## src/rtl/irq_controller.sv

```systemverilog
`timescale 1ns/1ps
// irq_controller
//
// Machine-level interrupt source and arbiter for the trap handler. Holds the
// memory-mapped timer (mtime/mtimecmp), the software-interrupt bit (msip) and
// a synchronised external line. Pending sources are gated by mie,
// mstatus.MIE and privilege. One prioritised request is presented at a time
// and held until trap_taken. No new request is raised until mret.
//
// Parameters:
//   TICK_DIV     mtime increments once every TICK_DIV clk cycles (>= 1)
// Ports:
//   clk          single clock, rising edge
//   rst          synchronous reset, active low
//   reg_we       register write strobe
//   reg_sel      0 = mtime, 1 = mtimecmp, 2 = msip (bit 0), 3 = none
//   reg_wdata    write data
//   reg_rdata    selected register, one cycle after reg_sel (sel 3 reads 0)
//   ext_irq      asynchronous external interrupt level
//   mie          CSR mie (bits 3, 7, 11 used)
//   mstatus_mie  mstatus[3]
//   priv_lvl     current privilege level
//   trap_taken   trap-entry pulse
//   mret         trap-return strobe
//   irq_en       interrupt request
//   irq_code     cause code (11, 3 or 7)
//   irq_val      always 0 (mtval for interrupts)
//   mip          pending bits: 11 MEIP, 7 MTIP, 3 MSIP
//   mtime_o      current mtime
module irq_controller #(
  parameter int unsigned TICK_DIV = 1
) (
  input  logic        clk,
  input  logic        rst,
  input  logic        reg_we,
  input  logic [1:0]  reg_sel,
  input  logic [63:0] reg_wdata,
  output logic [63:0] reg_rdata,
  input  logic        ext_irq,
  input  logic [63:0] mie,
  input  logic        mstatus_mie,
  input  logic [1:0]  priv_lvl,
  input  logic        trap_taken,
  input  logic        mret,
  output logic        irq_en,
  output logic [3:0]  irq_code,
  output logic [63:0] irq_val,
  output logic [63:0] mip,
  output logic [63:0] mtime_o
);

  localparam int unsigned   PW         = (TICK_DIV > 1) ? $clog2(TICK_DIV) : 1;
  localparam logic [PW-1:0] PRESC_LAST = PW'(TICK_DIV - 1);

  localparam logic [1:0] S_IDLE    = 2'd0;
  localparam logic [1:0] S_REQ     = 2'd1;
  localparam logic [1:0] S_SERVICE = 2'd2;

  logic [PW-1:0] presc;
  logic [63:0]   mtime;
  logic [63:0]   mtimecmp;
  logic          msip;
  logic          sync1;
  logic          sync2;
  logic [1:0]    state;

  logic          mtip;
  logic          gie;
  logic          pend_ext;
  logic          pend_sw;
  logic          pend_tmr;
  logic [3:0]    cand_code;
  logic          cand_valid;
  logic          latched_live;
  logic          unused_mie;

  // A register write to mtime takes precedence over the tick and restarts
  // the prescaler so the next increment is a full TICK_DIV cycles away.
  always_ff @(posedge clk) begin
    if (!rst) begin
      presc <= '0;
      mtime <= '0;
    end else if (reg_we && reg_sel == 2'd0) begin
      presc <= '0;
      mtime <= reg_wdata;
    end else if (presc == PRESC_LAST) begin
      presc <= '0;
      mtime <= mtime + 64'd1;
    end else begin
      presc <= presc + PW'(1);
    end
  end

  always_ff @(posedge clk) begin
    if (!rst) begin
      mtimecmp <= '1;
      msip     <= 1'b0;
    end else if (reg_we) begin
      if (reg_sel == 2'd1) mtimecmp <= reg_wdata;
      if (reg_sel == 2'd2) msip     <= reg_wdata[0];
    end
  end

  // Two-flop synchroniser for the asynchronous external line.
  always_ff @(posedge clk) begin
    if (!rst) begin
      sync1 <= 1'b0;
      sync2 <= 1'b0;
    end else begin
      sync1 <= ext_irq;
      sync2 <= sync1;
    end
  end

  // Read data reflects register contents before any same-cycle write.
  always_ff @(posedge clk) begin
    if (!rst) begin
      reg_rdata <= '0;
    end else begin
      case (reg_sel)
        2'd0:    reg_rdata <= mtime;
        2'd1:    reg_rdata <= mtimecmp;
        2'd2:    reg_rdata <= {63'd0, msip};
        default: reg_rdata <= '0;
      endcase
    end
  end

  assign mtip = (mtime >= mtimecmp);
  assign mip  = {52'd0, sync2, 3'd0, mtip, 3'd0, msip, 3'd0};

  assign gie      = (priv_lvl != 2'b11) | mstatus_mie;
  assign pend_ext = sync2 & mie[11];
  assign pend_sw  = msip  & mie[3];
  assign pend_tmr = mtip  & mie[7];

  assign unused_mie = ^{mie[63:12], mie[10:8], mie[6:4], mie[2:0]};

  // Fixed priority: external > software > timer.
  always_comb begin
    cand_code = 4'd0;
    if (pend_ext)      cand_code = 4'd11;
    else if (pend_sw)  cand_code = 4'd3;
    else if (pend_tmr) cand_code = 4'd7;
  end

  assign cand_valid = gie && (cand_code != 4'd0);

  // Whether the source that was latched into irq_code is still asserted.
  always_comb begin
    latched_live = 1'b0;
    case (irq_code)
      4'd11:   latched_live = pend_ext;
      4'd3:    latched_live = pend_sw;
      4'd7:    latched_live = pend_tmr;
      default: latched_live = 1'b0;
    endcase
  end

  // trap_taken wins over withdrawal so a request that is acknowledged in the
  // same cycle it would have been dropped still enters SERVICE.
  always_ff @(posedge clk) begin
    if (!rst) begin
      state    <= S_IDLE;
      irq_code <= 4'd0;
    end else begin
      case (state)
        S_IDLE: begin
          if (cand_valid) begin
            state    <= S_REQ;
            irq_code <= cand_code;
          end
        end
        S_REQ: begin
          if (trap_taken)                state <= S_SERVICE;
          else if (!gie || !latched_live) state <= S_IDLE;
        end
        S_SERVICE: begin
          if (mret) state <= S_IDLE;
        end
        default: state <= S_IDLE;
      endcase
    end
  end

  assign irq_en  = (state == S_REQ);
  assign irq_val = '0;
  assign mtime_o = mtime;

endmodule

```

## config.mk

```make
export PLATFORM = ihp-sg13g2
export DESIGN_NAME = irq_controller
export DESIGN_NICKNAME = d
export VERILOG_FILES = /design/src/rtl/irq_controller.sv
export SDC_FILE = /design/constraint.sdc
export NUM_CORES = 1
export LEC_CHECK = 0
export BUFFER_PORTS_ARGS = -buffer_cell sg13g2_buf_2
export CAP_MARGIN = 20
export CORE_ASPECT_RATIO = 0.75
export CORE_MARGIN = 30
export CORE_UTILIZATION = 48
export DETAILED_ROUTE_END_ITERATION = 7
export MAX_ROUTING_LAYER = Metal4
export PLACE_DENSITY = 0.8
export REMOVE_ABC_BUFFERS = 1
export SLEW_MARGIN = 20
export SYNTH_ARGS = -nofsm -noshare
export SYNTH_HDL_FRONTEND = slang
export SYNTH_SLANG_ARGS = --single-unit
```

## constraint.sdc

```tcl
create_clock -name clk -period 1.9 [get_ports clk]
set_clock_uncertainty 0.15 [all_clocks]
set_input_delay 0.095 -clock clk [delete_from_list [all_inputs] [get_ports clk]]
set_output_delay 0.095 -clock clk [all_outputs]
set_load 0.05 [all_outputs]
```

# After elaboration in Yosys (flattened, before gate mapping)
# Cells that the tools add are included.
# op_classes
n_addsub,2
order_cmp,1
n_eq_ne,12
muxes,12
bitwise,6
reduce_logical,13
# op_table
cell,count
case mux 64 bit (3 select lines),1
2-to-1 mux 64 bit,2
"adder 64 x 1 -> 64 bit, second input constant",1
greater-or-equal comparator 64 bit,1
2-to-1 mux 2 bit,4
2-to-1 mux 3 bit,2
"inequality test 2 bit, second input constant",3
case mux 2 bit (3 select lines),1
AND reduction 2 bit,3
"== test 2 x 1 -> 1 bit, second input constant",2
"== test 2 bit, second input constant",2
"== test 4 x 2 -> 1 bit, second input constant",1
"== test 4 x 3 -> 1 bit, second input constant",1
"== test 4 bit, second input constant",1
logical NOT 2 bit,2
2-to-1 mux 4 bit,1
nonzero test 4 bit,1
AND 1 bit,3
"inequality test 3 x 2 -> 1 bit, second input constant",1
case mux 1 bit (3 select lines),1
AND reduction 3 bit,1
OR reduction 3 bit,1
logical AND 1 bit,2
logical NOT 1 bit,2
5 further kinds,6
# word_totals
ff_bits,202
inputBits,139
elab_cells,55

# Depth between registers and ports, before layout
# Gate-level depths: netlist of run 1.
# logic_depth
ltp_word,9
ltp_mapped,13
ltp_nobuf,9

# Least setup slack after synthesis of run 1
# OpenSTA, ideal clock, no wires.
# synth_timing
kind,register to register
startpoint,register mtime[6] (netlist: mtime_o[6])
endpoint,register mtime[63] (netlist: mtime_o[63])
setup_ps,124
arrival_ps,1853
required_time_ps,1626
slack_ps,-226
stages_incl_launch_ff,14
n_path_buf,4
synth_period_minus_slack_ps,2126
path_cell_list,dfrbpq_1 > buf_8 > and2_1 > and4_1 > and3_1 > buf_8 > and4_1 > buf_8 > nand4_1 > buf_4 > nor4_2 > nand2_1 > xor2_1 > a21oi_1
# synth_between
elab_chain_cells,3
# synth_rtl
item,line,rtl
from (decl),60,logic [63:0] mtime;
from (signal assigned),85,mtime <= reg_wdata;
from (signal assigned),88,mtime <= mtime + 64'd1;
adder 64 x 1 -> 64 bit,88,
2-to-1 mux 64 bit,86,end else if (presc == PRESC_LAST) begin
2-to-1 mux 64 bit,83,end else if (reg_we && reg_sel == 2'd0) begin
# Every way passes these cells. The select of a mux whose other input is x is not followed.
# A chain may end at the register's enable or synchronous reset.

# Final worst setup path of run 1
# layout_timing
startpoint,register mtime[1] (netlist: mtime_o[1])
endpoint,register mtime[53] (netlist: mtime_o[53])
# Same word-level chain as after synthesis.

==> metrics.md, run 1 <==
| Metric | Value |
|---|---|
| Net Sw Power | `roughly 2.3 mW` |
| Buffers on Ports | `213` |
| Worst setup path endpoint | `mtime_o[53]` |
| Tap Count | `0` |
| First-pass GRT wire length | `86400 um` |
| Yosys reg bits | `201` |
| Cells after synthesis | `1493` |
| Combinational share of power | `0.121` |
| Post-Route WL | `a little under 60000 um` |
| Fmax | `slightly below 500 MHz` |
| Synth-to-layout area growth | `34.3%` |
| Hold Fails Final Rpt | `0` |
| Clk pwr share | `0.339` |
| CTS tree | `built` |
| Via Count | `11218` |
| Fin crit period | `2.08 ns` |
| R2R cell count | `13` |
| P_leak | `1160 nW` |
| Final setup margin | `-0.175 ns` |
| Pins over their fanout limit | `0` |
| Worst r2r src | `mtime_o[1]` |
| DRC viols | `0` |
| Cell Int Power | `8.61 mW` |
| CTS H-Tree Depth | `2` |
| Max-slew violations | `0` |
| Die Width | `approximately 300 um` |
| GP Congestion | `0.716` |
| Metal3 routed wirelength | `25600 um` |
| Most common cell after layout, fill and taps aside | `nand2_1` |
| Setup slack, reg-to-reg | `-0.18 ns` |
| Type of the worst min-delay path | `input port to flop` |
| Synth warn | `1` |
| Crit-path max FO | `7` |
| Global Route Usage Sum | `0.140` |
| Die area | `73400 sq um` |
| Violated checks | `negative setup slack` |
| Share of layout cells above drive strength 1 | `0.162` |
| Wire length on Metal4 | `1820 um` |
| Yosys top cell area share | `0.463` |
| Setup repair after global routing missed its margin | `yes` |
| Antenna violations before repair | `0` |
| Dpl cells | `2004` |
| Sequential area share after synthesis | `0.463` |
| Sw frac | `0.213` |
| Status | `complete, but fails checks` |
| Total global routing overflow | `0` |
| Avg WL per Cell | `~28 um` |
| Ant diodes | `0` |
| Rel. slew slack | `0.843` |
| FF+latch area | `9860 sq um` |
| WL Metal2 | `31500 um` |
| Vias in the first global route | `approximately 12000` |
| Yosys top cell by area | `dfrbpq_1` |
| Core area | `roughly 44000 sq um` |
| DP HPWL | `46800 um` |
| Finish-stage setup viols | `34` |
| Bufs on Longest Clock Path | `3` |
| Antenna Violating Nets Remaining | `0` |
| CTS Buf Count | `31` |
| I/O pin count | `400` |
| WP data arrival | `2.10 ns` |
| Top cells by area, synth | `dfrbpq_1 46%, nand2_1 12%, buf_1 7.6%` |
| Clock transition at the registers of the reported paths | `about 0.03 ns` |
| 1st-iter DRT viols | `634` |
| Final period utilization | `1.09` |
| Vias per cell | `5.24` |
| Worst-Margin Slew | `0.395 ns` |
| Post-route insts no fill | `about 2100` |
| CP startpoint kind | `flop` |
| Multi-input gate area | `9420 sq um` |
| Root Buffer | `buf_8` |
| Setup WS pre-CTS | `-0.296 ns` |
| Netlist cell types | `35` |
| Drt first pass iters | `5` |
| Number of cell rows | `48` |
| Max_cap viols | `0` |
| Syn Area/Cell | `14.2 sq um` |
| Part of the power in registers | `0.540` |
| Setup TNS Final | `-2.90 ns` |
| PnR Total Power | `10.9 mW` |
| Sink Count | `201` |
| Worst vdd ir | `approximately 17 mV` |
| Critical setup path kind | `flop to flop` |
| Largest net degree at the start of global routing | `9` |
| PwrDens | `383 nW/um^2` |
| CP startpoint | `mtime_o[1]` |
| Chip height | `~240 um` |
| Initial Utilization | `0.483` |
| Commonest cells after routing, fill and taps aside | `331 x nand2_1, 235 x buf_2, 201 x tiehi` |
| Clock Latency Late Sink | `0.31 ns` |
| Layout Nets | `2276` |
| R2R Path End | `mtime_o[53]` |
| Cell area after technology mapping | `roughly 21000 sq um` |
| Fillers | `between 2000 and 2500` |
| Worst EP required | `1.92 ns` |
| CP Capture Type | `flop` |
[how the worst min path moves through the flow]
stage	depth (start not counted)	slack [ns]	start	to
floorplan	1	0.03	rst	mtimecmp[0]
global placement	1	0.10	sync1	sync2
detailed placement	1	0.11	sync1	sync2
CTS	3	0.04	rst	mtimecmp[57]
global route	3	0.05	rst	mtimecmp[14]
finish	3	0.05	rst	mtimecmp[13]
[final cells by class]
type                       instances  area share
clock inverter                     1    0.000191
clock buffer                      34      0.0502
timing repair buffer             527       0.182
inverter                          48     0.00916
tie                              327      0.0832
sequential                       201       0.346
multi-input combinational       1001       0.330
[metrics by stage]
step,hold WS (ns),util,instance area [sq um]
detailed placement,0.112,0.576,25300
finish,0.0503,0.649,28500
global placement,0.102,0.576,25300
CTS,0.0366,0.645,28400
floorplan,0.0257,-,21700
global route,0.0505,0.649,28500
[worst max-delay path: stages, from the launching register on]
cell and delay (ns):
dfrbpq_2 0.19, buf_1 0.08, nand3b_1 0.11, nor4_2 0.18
and3_1 0.19, and4_2 0.20, nand4_1 0.21, buf_4 0.15
buf_1 0.09, nor2_2 0.08, buf_2 0.10, nand2_2 0.05
xor2_1 0.11, a21oi_1 0.07
[layer usage]
layer,GRT usage,up-vias,part of all wire
Metal1,-,5850,-
Metal2,0.251,5083,0.53
Metal3,0.162,285,0.43
Metal4,0.00211,0,0.031
Metal5,-,-,0
[repair_timing]
item / 4_1_cts / 5_1_grt
resized for setup: 52 / 20
hold endpoints to repair: 137 / 0
pin swaps: 35 / 31
setup buffers: 20 / 12
endpoints found under the setup margin: 37 / 57
hold buffers: 71 / 0
[power by group through the flow]
| stage | Sequential [mW] | Clock, mW | Combinational [mW] |
|---|---|---|---|
| CTS | 5.90 | 3.73 | 1.28 |
| detailed placement | 5.94 | 0 | 1.16 |
| global route | 5.92 | 3.88 | 1.42 |
| floorplan | 6.12 | 0 | 0.585 |
| global placement | 5.94 | 0 | 1.14 |
| finish | 5.91 | 3.71 | 1.32 |
[cell families after synthesis]
family,synth area share
muxes,0.000854
other,0.000683
AOI/OAI and AO/OA,0.0965
DFF,0.463
and+or+nand+nor,0.277
buffers and inverters,0.102
xor gates and xnor gates,0.0601
[cells in the mapped netlist]
| cell | number |
|---|---|
| a21o_1 | 7 |
| a21oi_1 | 97 |
| a21oi_2 | 2 |
| a221oi_1 | 12 |
| a22oi_1 | 4 |
| and2_1 | 54 |
| and3_1 | 4 |
| and4_1 | 7 |
| buf_1 | 222 |
| buf_2 | 7 |
| buf_4 | 6 |
| buf_8 | 6 |
| dfrbpq_1 | 201 |
| inv_1 | 48 |
| mux2_1 | 1 |
| nand2_1 | 343 |
| nand2b_1 | 50 |
| nand3_1 | 86 |
| nand3b_1 | 4 |
| nand4_1 | 25 |
| nor2_1 | 31 |
| nor2_2 | 1 |
| nor2b_1 | 53 |
| nor3_1 | 14 |
| nor3_2 | 3 |
| nor4_1 | 11 |
| nor4_2 | 4 |
| o21ai_1 | 92 |
| or2_1 | 3 |
| or3_1 | 3 |
| or4_1 | 2 |
| tiehi | 1 |
| tielo | 1 |
| xnor2_1 | 57 |
| xor2_1 | 31 |
[flip-flops by register name, summed over array words and instances, names as in the netlist]
signal     flops
sync2          1
mtime_o       64
msip           1
sync1          1
irq_code       3
state          2
reg_rdata     64
presc          1
mtimecmp      64
Note: power is estimated with default switching activity, not from simulation.
==> run 2, diff against run 1 <==
Settings changed: TNS_END_PERCENT from default to 30.
==> run 2 against run 1 <==
Effect of this change:
- the run still ends with negative setup slack unresolved
- power about the same
- count of clock-buffer cells in the layout stayed put
- first-iteration DRC count fell by 10%
- final area down 0.49%
- critical endpoint is now mtime_o[49]
- clock power about the same
- largest cell class unchanged
- combinational power about the same
- register-to-register slack gained 0.03 ns
==> metrics.md, run 2 (synthesized netlist as in run 1, its figures left out) <==
| Metric | Value |
|---|---|
| Pins over their fanout limit | `0 (unchanged)` |
| Worst r2r src | `mtime_o[1]` |
| P_leak | `1160 nW (+0.41%)` |
| Vias in the first global route | `11586 (-0.49%)` |
| Vias per cell | `5.23 (-0.36%)` |
| CTS tree | `built` |
| Violated checks | `negative setup slack` |
| CTS Buf Count | `31 (unchanged)` |
| Layout Nets | `2271 (-0.22%)` |
| Sink Count | `201 (unchanged)` |
| GP Congestion | `0.716 (unchanged)` |
| Hold Fails Final Rpt | `0 (unchanged)` |
| CP startpoint | `mtime_o[1]` |
| Dpl cells | `2004 (unchanged)` |
| Drt first pass iters | `4 (-1)` |
| Largest net degree at the start of global routing | `9 (unchanged)` |
| Max_cap viols | `0 (unchanged)` |
| Clock Latency Late Sink | `0.31 ns (about the same)` |
| First-pass GRT wire length | `85700 um (-0.75%)` |
| Post-route insts no fill | `2134 (-0.23%)` |
| Share of layout cells above drive strength 1 | `0.159 (-0.00337)` |
| Rel. slew slack | `0.845 (+0.00274)` |
| Core Util, Final | `0.646 (-0.00318)` |
| Worst EP required | `1.94 ns (+0.02 ns)` |
| CTS H-Tree Depth | `2 (unchanged)` |
| CP Capture Type | `flop` |
| Antenna Violating Nets Remaining | `0 (unchanged)` |
| Worst-Margin Slew | `0.388 ns (-0.00687 ns)` |
| Most common cell after layout, fill and taps aside | `nand2_1` |
| Worst setup path endpoint | `mtime_o[49]` |
| Type of the worst min-delay path | `input port to flop` |
| Global Route Usage Sum | `0.139 (-0.00102)` |
| Number of cell rows | `48 (unchanged)` |
| Worst-path cell chain | `buf_1, nand3b_1, nor4_2, and3_1, and4_2, buf_2, buf_8, nand4_1, buf_4, buf_2, nor3_2, xnor2_1, o21ai_1, and2_1` |
| Cell repeated most along the worst path | `buf_2` |
| Root Buffer | `buf_8` |
| Via Count | `11152 (-0.59%)` |
| Status | `complete, but fails checks` |
| CP max stage delay | `0.19 ns (-0.02 ns)` |
| I/O pin count | `400 (unchanged)` |
| WP buf/inv | `5 (+1)` |
| R2R cell count | `14 (+1)` |
| R2R Path End | `mtime_o[49]` |
| DRC viols | `0 (unchanged)` |
| Fmax | `488 MHz (+1.2%)` |
| Final period utilization | `1.08 (-0.0133)` |
| Final setup margin | `-0.150 ns (+0.0253 ns)` |
| DP HPWL | `46800 um (unchanged)` |
| Crit-path max FO | `6 (-1)` |
| Ant diodes | `0 (unchanged)` |
| Stages on the worst setup path | `14 (+1)` |
| Bufs on Longest Clock Path | `3 (unchanged)` |
| Crit-path slowest cell | `dfrbpq_2` |
| Post-Route WL | `58500 um (-0.77%)` |
| Die area | `73400 sq um (unchanged)` |
| Critical setup path kind | `flop to flop` |
| CP startpoint kind | `flop` |
| 1st-iter DRT viols | `570 (-10%)` |
| Core area | `44000 sq um (unchanged)` |
| WP data arrival | `2.09 ns (about the same)` |
| Die Width | `303 um (unchanged)` |
| PnR Total Power | `10.9 mW (about the same)` |
| Clock transition at the registers of the reported paths | `0.03 ns (about the same)` |
| Total global routing overflow | `0 (unchanged)` |
| Synth-to-layout area growth | `33.6%` |
| Setup TNS Final | `-2.50 ns (+0.400 ns)` |
| Fin crit period | `2.05 ns (-0.0253 ns)` |
| Chip height | `242 um (unchanged)` |
| PwrDens | `385 nW/um^2 (+0.46%)` |
| Commonest cells after routing, fill and taps aside | `339 x nand2_1, 239 x buf_2, 201 x tiehi` |
| Finish-stage setup viols | `31 (-8.8%)` |
| Antenna violations before repair | `0 (unchanged)` |
| Setup slack, reg-to-reg | `-0.15 ns (+0.03 ns)` |
| Initial Utilization | `0.483 (unchanged)` |
| Avg WL per Cell | `27.4 um (-0.54%)` |
| CP delay by family, top | `simple AND/OR/NAND/NOR gates` |
| Max-slew violations | `0 (unchanged)` |
| Setup repair after global routing missed its margin | `yes` |
| Fillers | `2217 (+0.14%)` |
| Tap Count | `0 (unchanged)` |
| Worst vdd ir | `17.1 mV (+0.20%)` |
| Buffers on Ports | `213 (unchanged)` |
==> run 2: stage by stage <==
step / worst slack [ns] / hold WS (ns) / area [sq um]
floorplan: -0.975 / 0.0257 / 21700
global placement: -0.245 / 0.102 / 25300
detailed placement: -0.296 / 0.112 / 25300
CTS: -0.186 / 0.0366 / 28100
global route: -0.312 / 0.0520 / 28400
finish: -0.150 / 0.0617 / 28400
==> run 2: cell type report <==
class	count	area (sq um)	area share
Clock buffer	34	1430	0.0505
Multi-Input combinational cell	1001	9400	0.331
Sequential cell	201	9860	0.347
Tie cell	327	2370	0.0836
Clock inverter	1	5.44	0.000192
Inverter	48	261	0.00920
Timing Repair Buffer	522	5060	0.178
==> run 2: power by group <==
part / switching (mW) / internal, mW / total, mW
Combinational: 0.913 / 0.405 / 1.32
Sequential: 0.101 / 5.80 / 5.90
Clock: 1.31 / 2.40 / 3.71
Total: 2.33 / 8.61 / 10.9
==> run 2: worst min-delay path by stage <==
stage                   endpoint  slack (ns)  start  depth (start not counted)
global placement           sync2        0.10  sync1                          1
floorplan            mtimecmp[0]        0.03    rst                          1
detailed placement         sync2        0.11  sync1                          1
global route        mtimecmp[14]        0.05    rst                          3
finish              mtimecmp[13]        0.06    rst                          3
CTS                 mtimecmp[57]        0.04    rst                          3
==> run 2: worst min-delay path, delay by kind of cell <==
kind / cells / cell delay [ns]
simple gates: 1 / 0.05
buf+inv: 2 / 0.31
==> run 2: metal layers <==
metal   part of all wire  vias to the layer above  GRT usage  wire length [um]
Metal4             0.028                        0    0.00211              1640
Metal5                 0                        -          -                 0
Metal3              0.44                      260      0.161             25600
Metal2              0.53                     5060      0.249             31300
Metal1                 -                     5832          -                 -
==> run 2: timing repair <==
action / CTS / global route
hold buffers: 71 / 0
hold endpoints to repair: 137 / 0
setup endpoints to repair: 37 / 56
resized for setup: 26 / 32
pin swaps: 22 / 24
setup buffers: 7 / 19
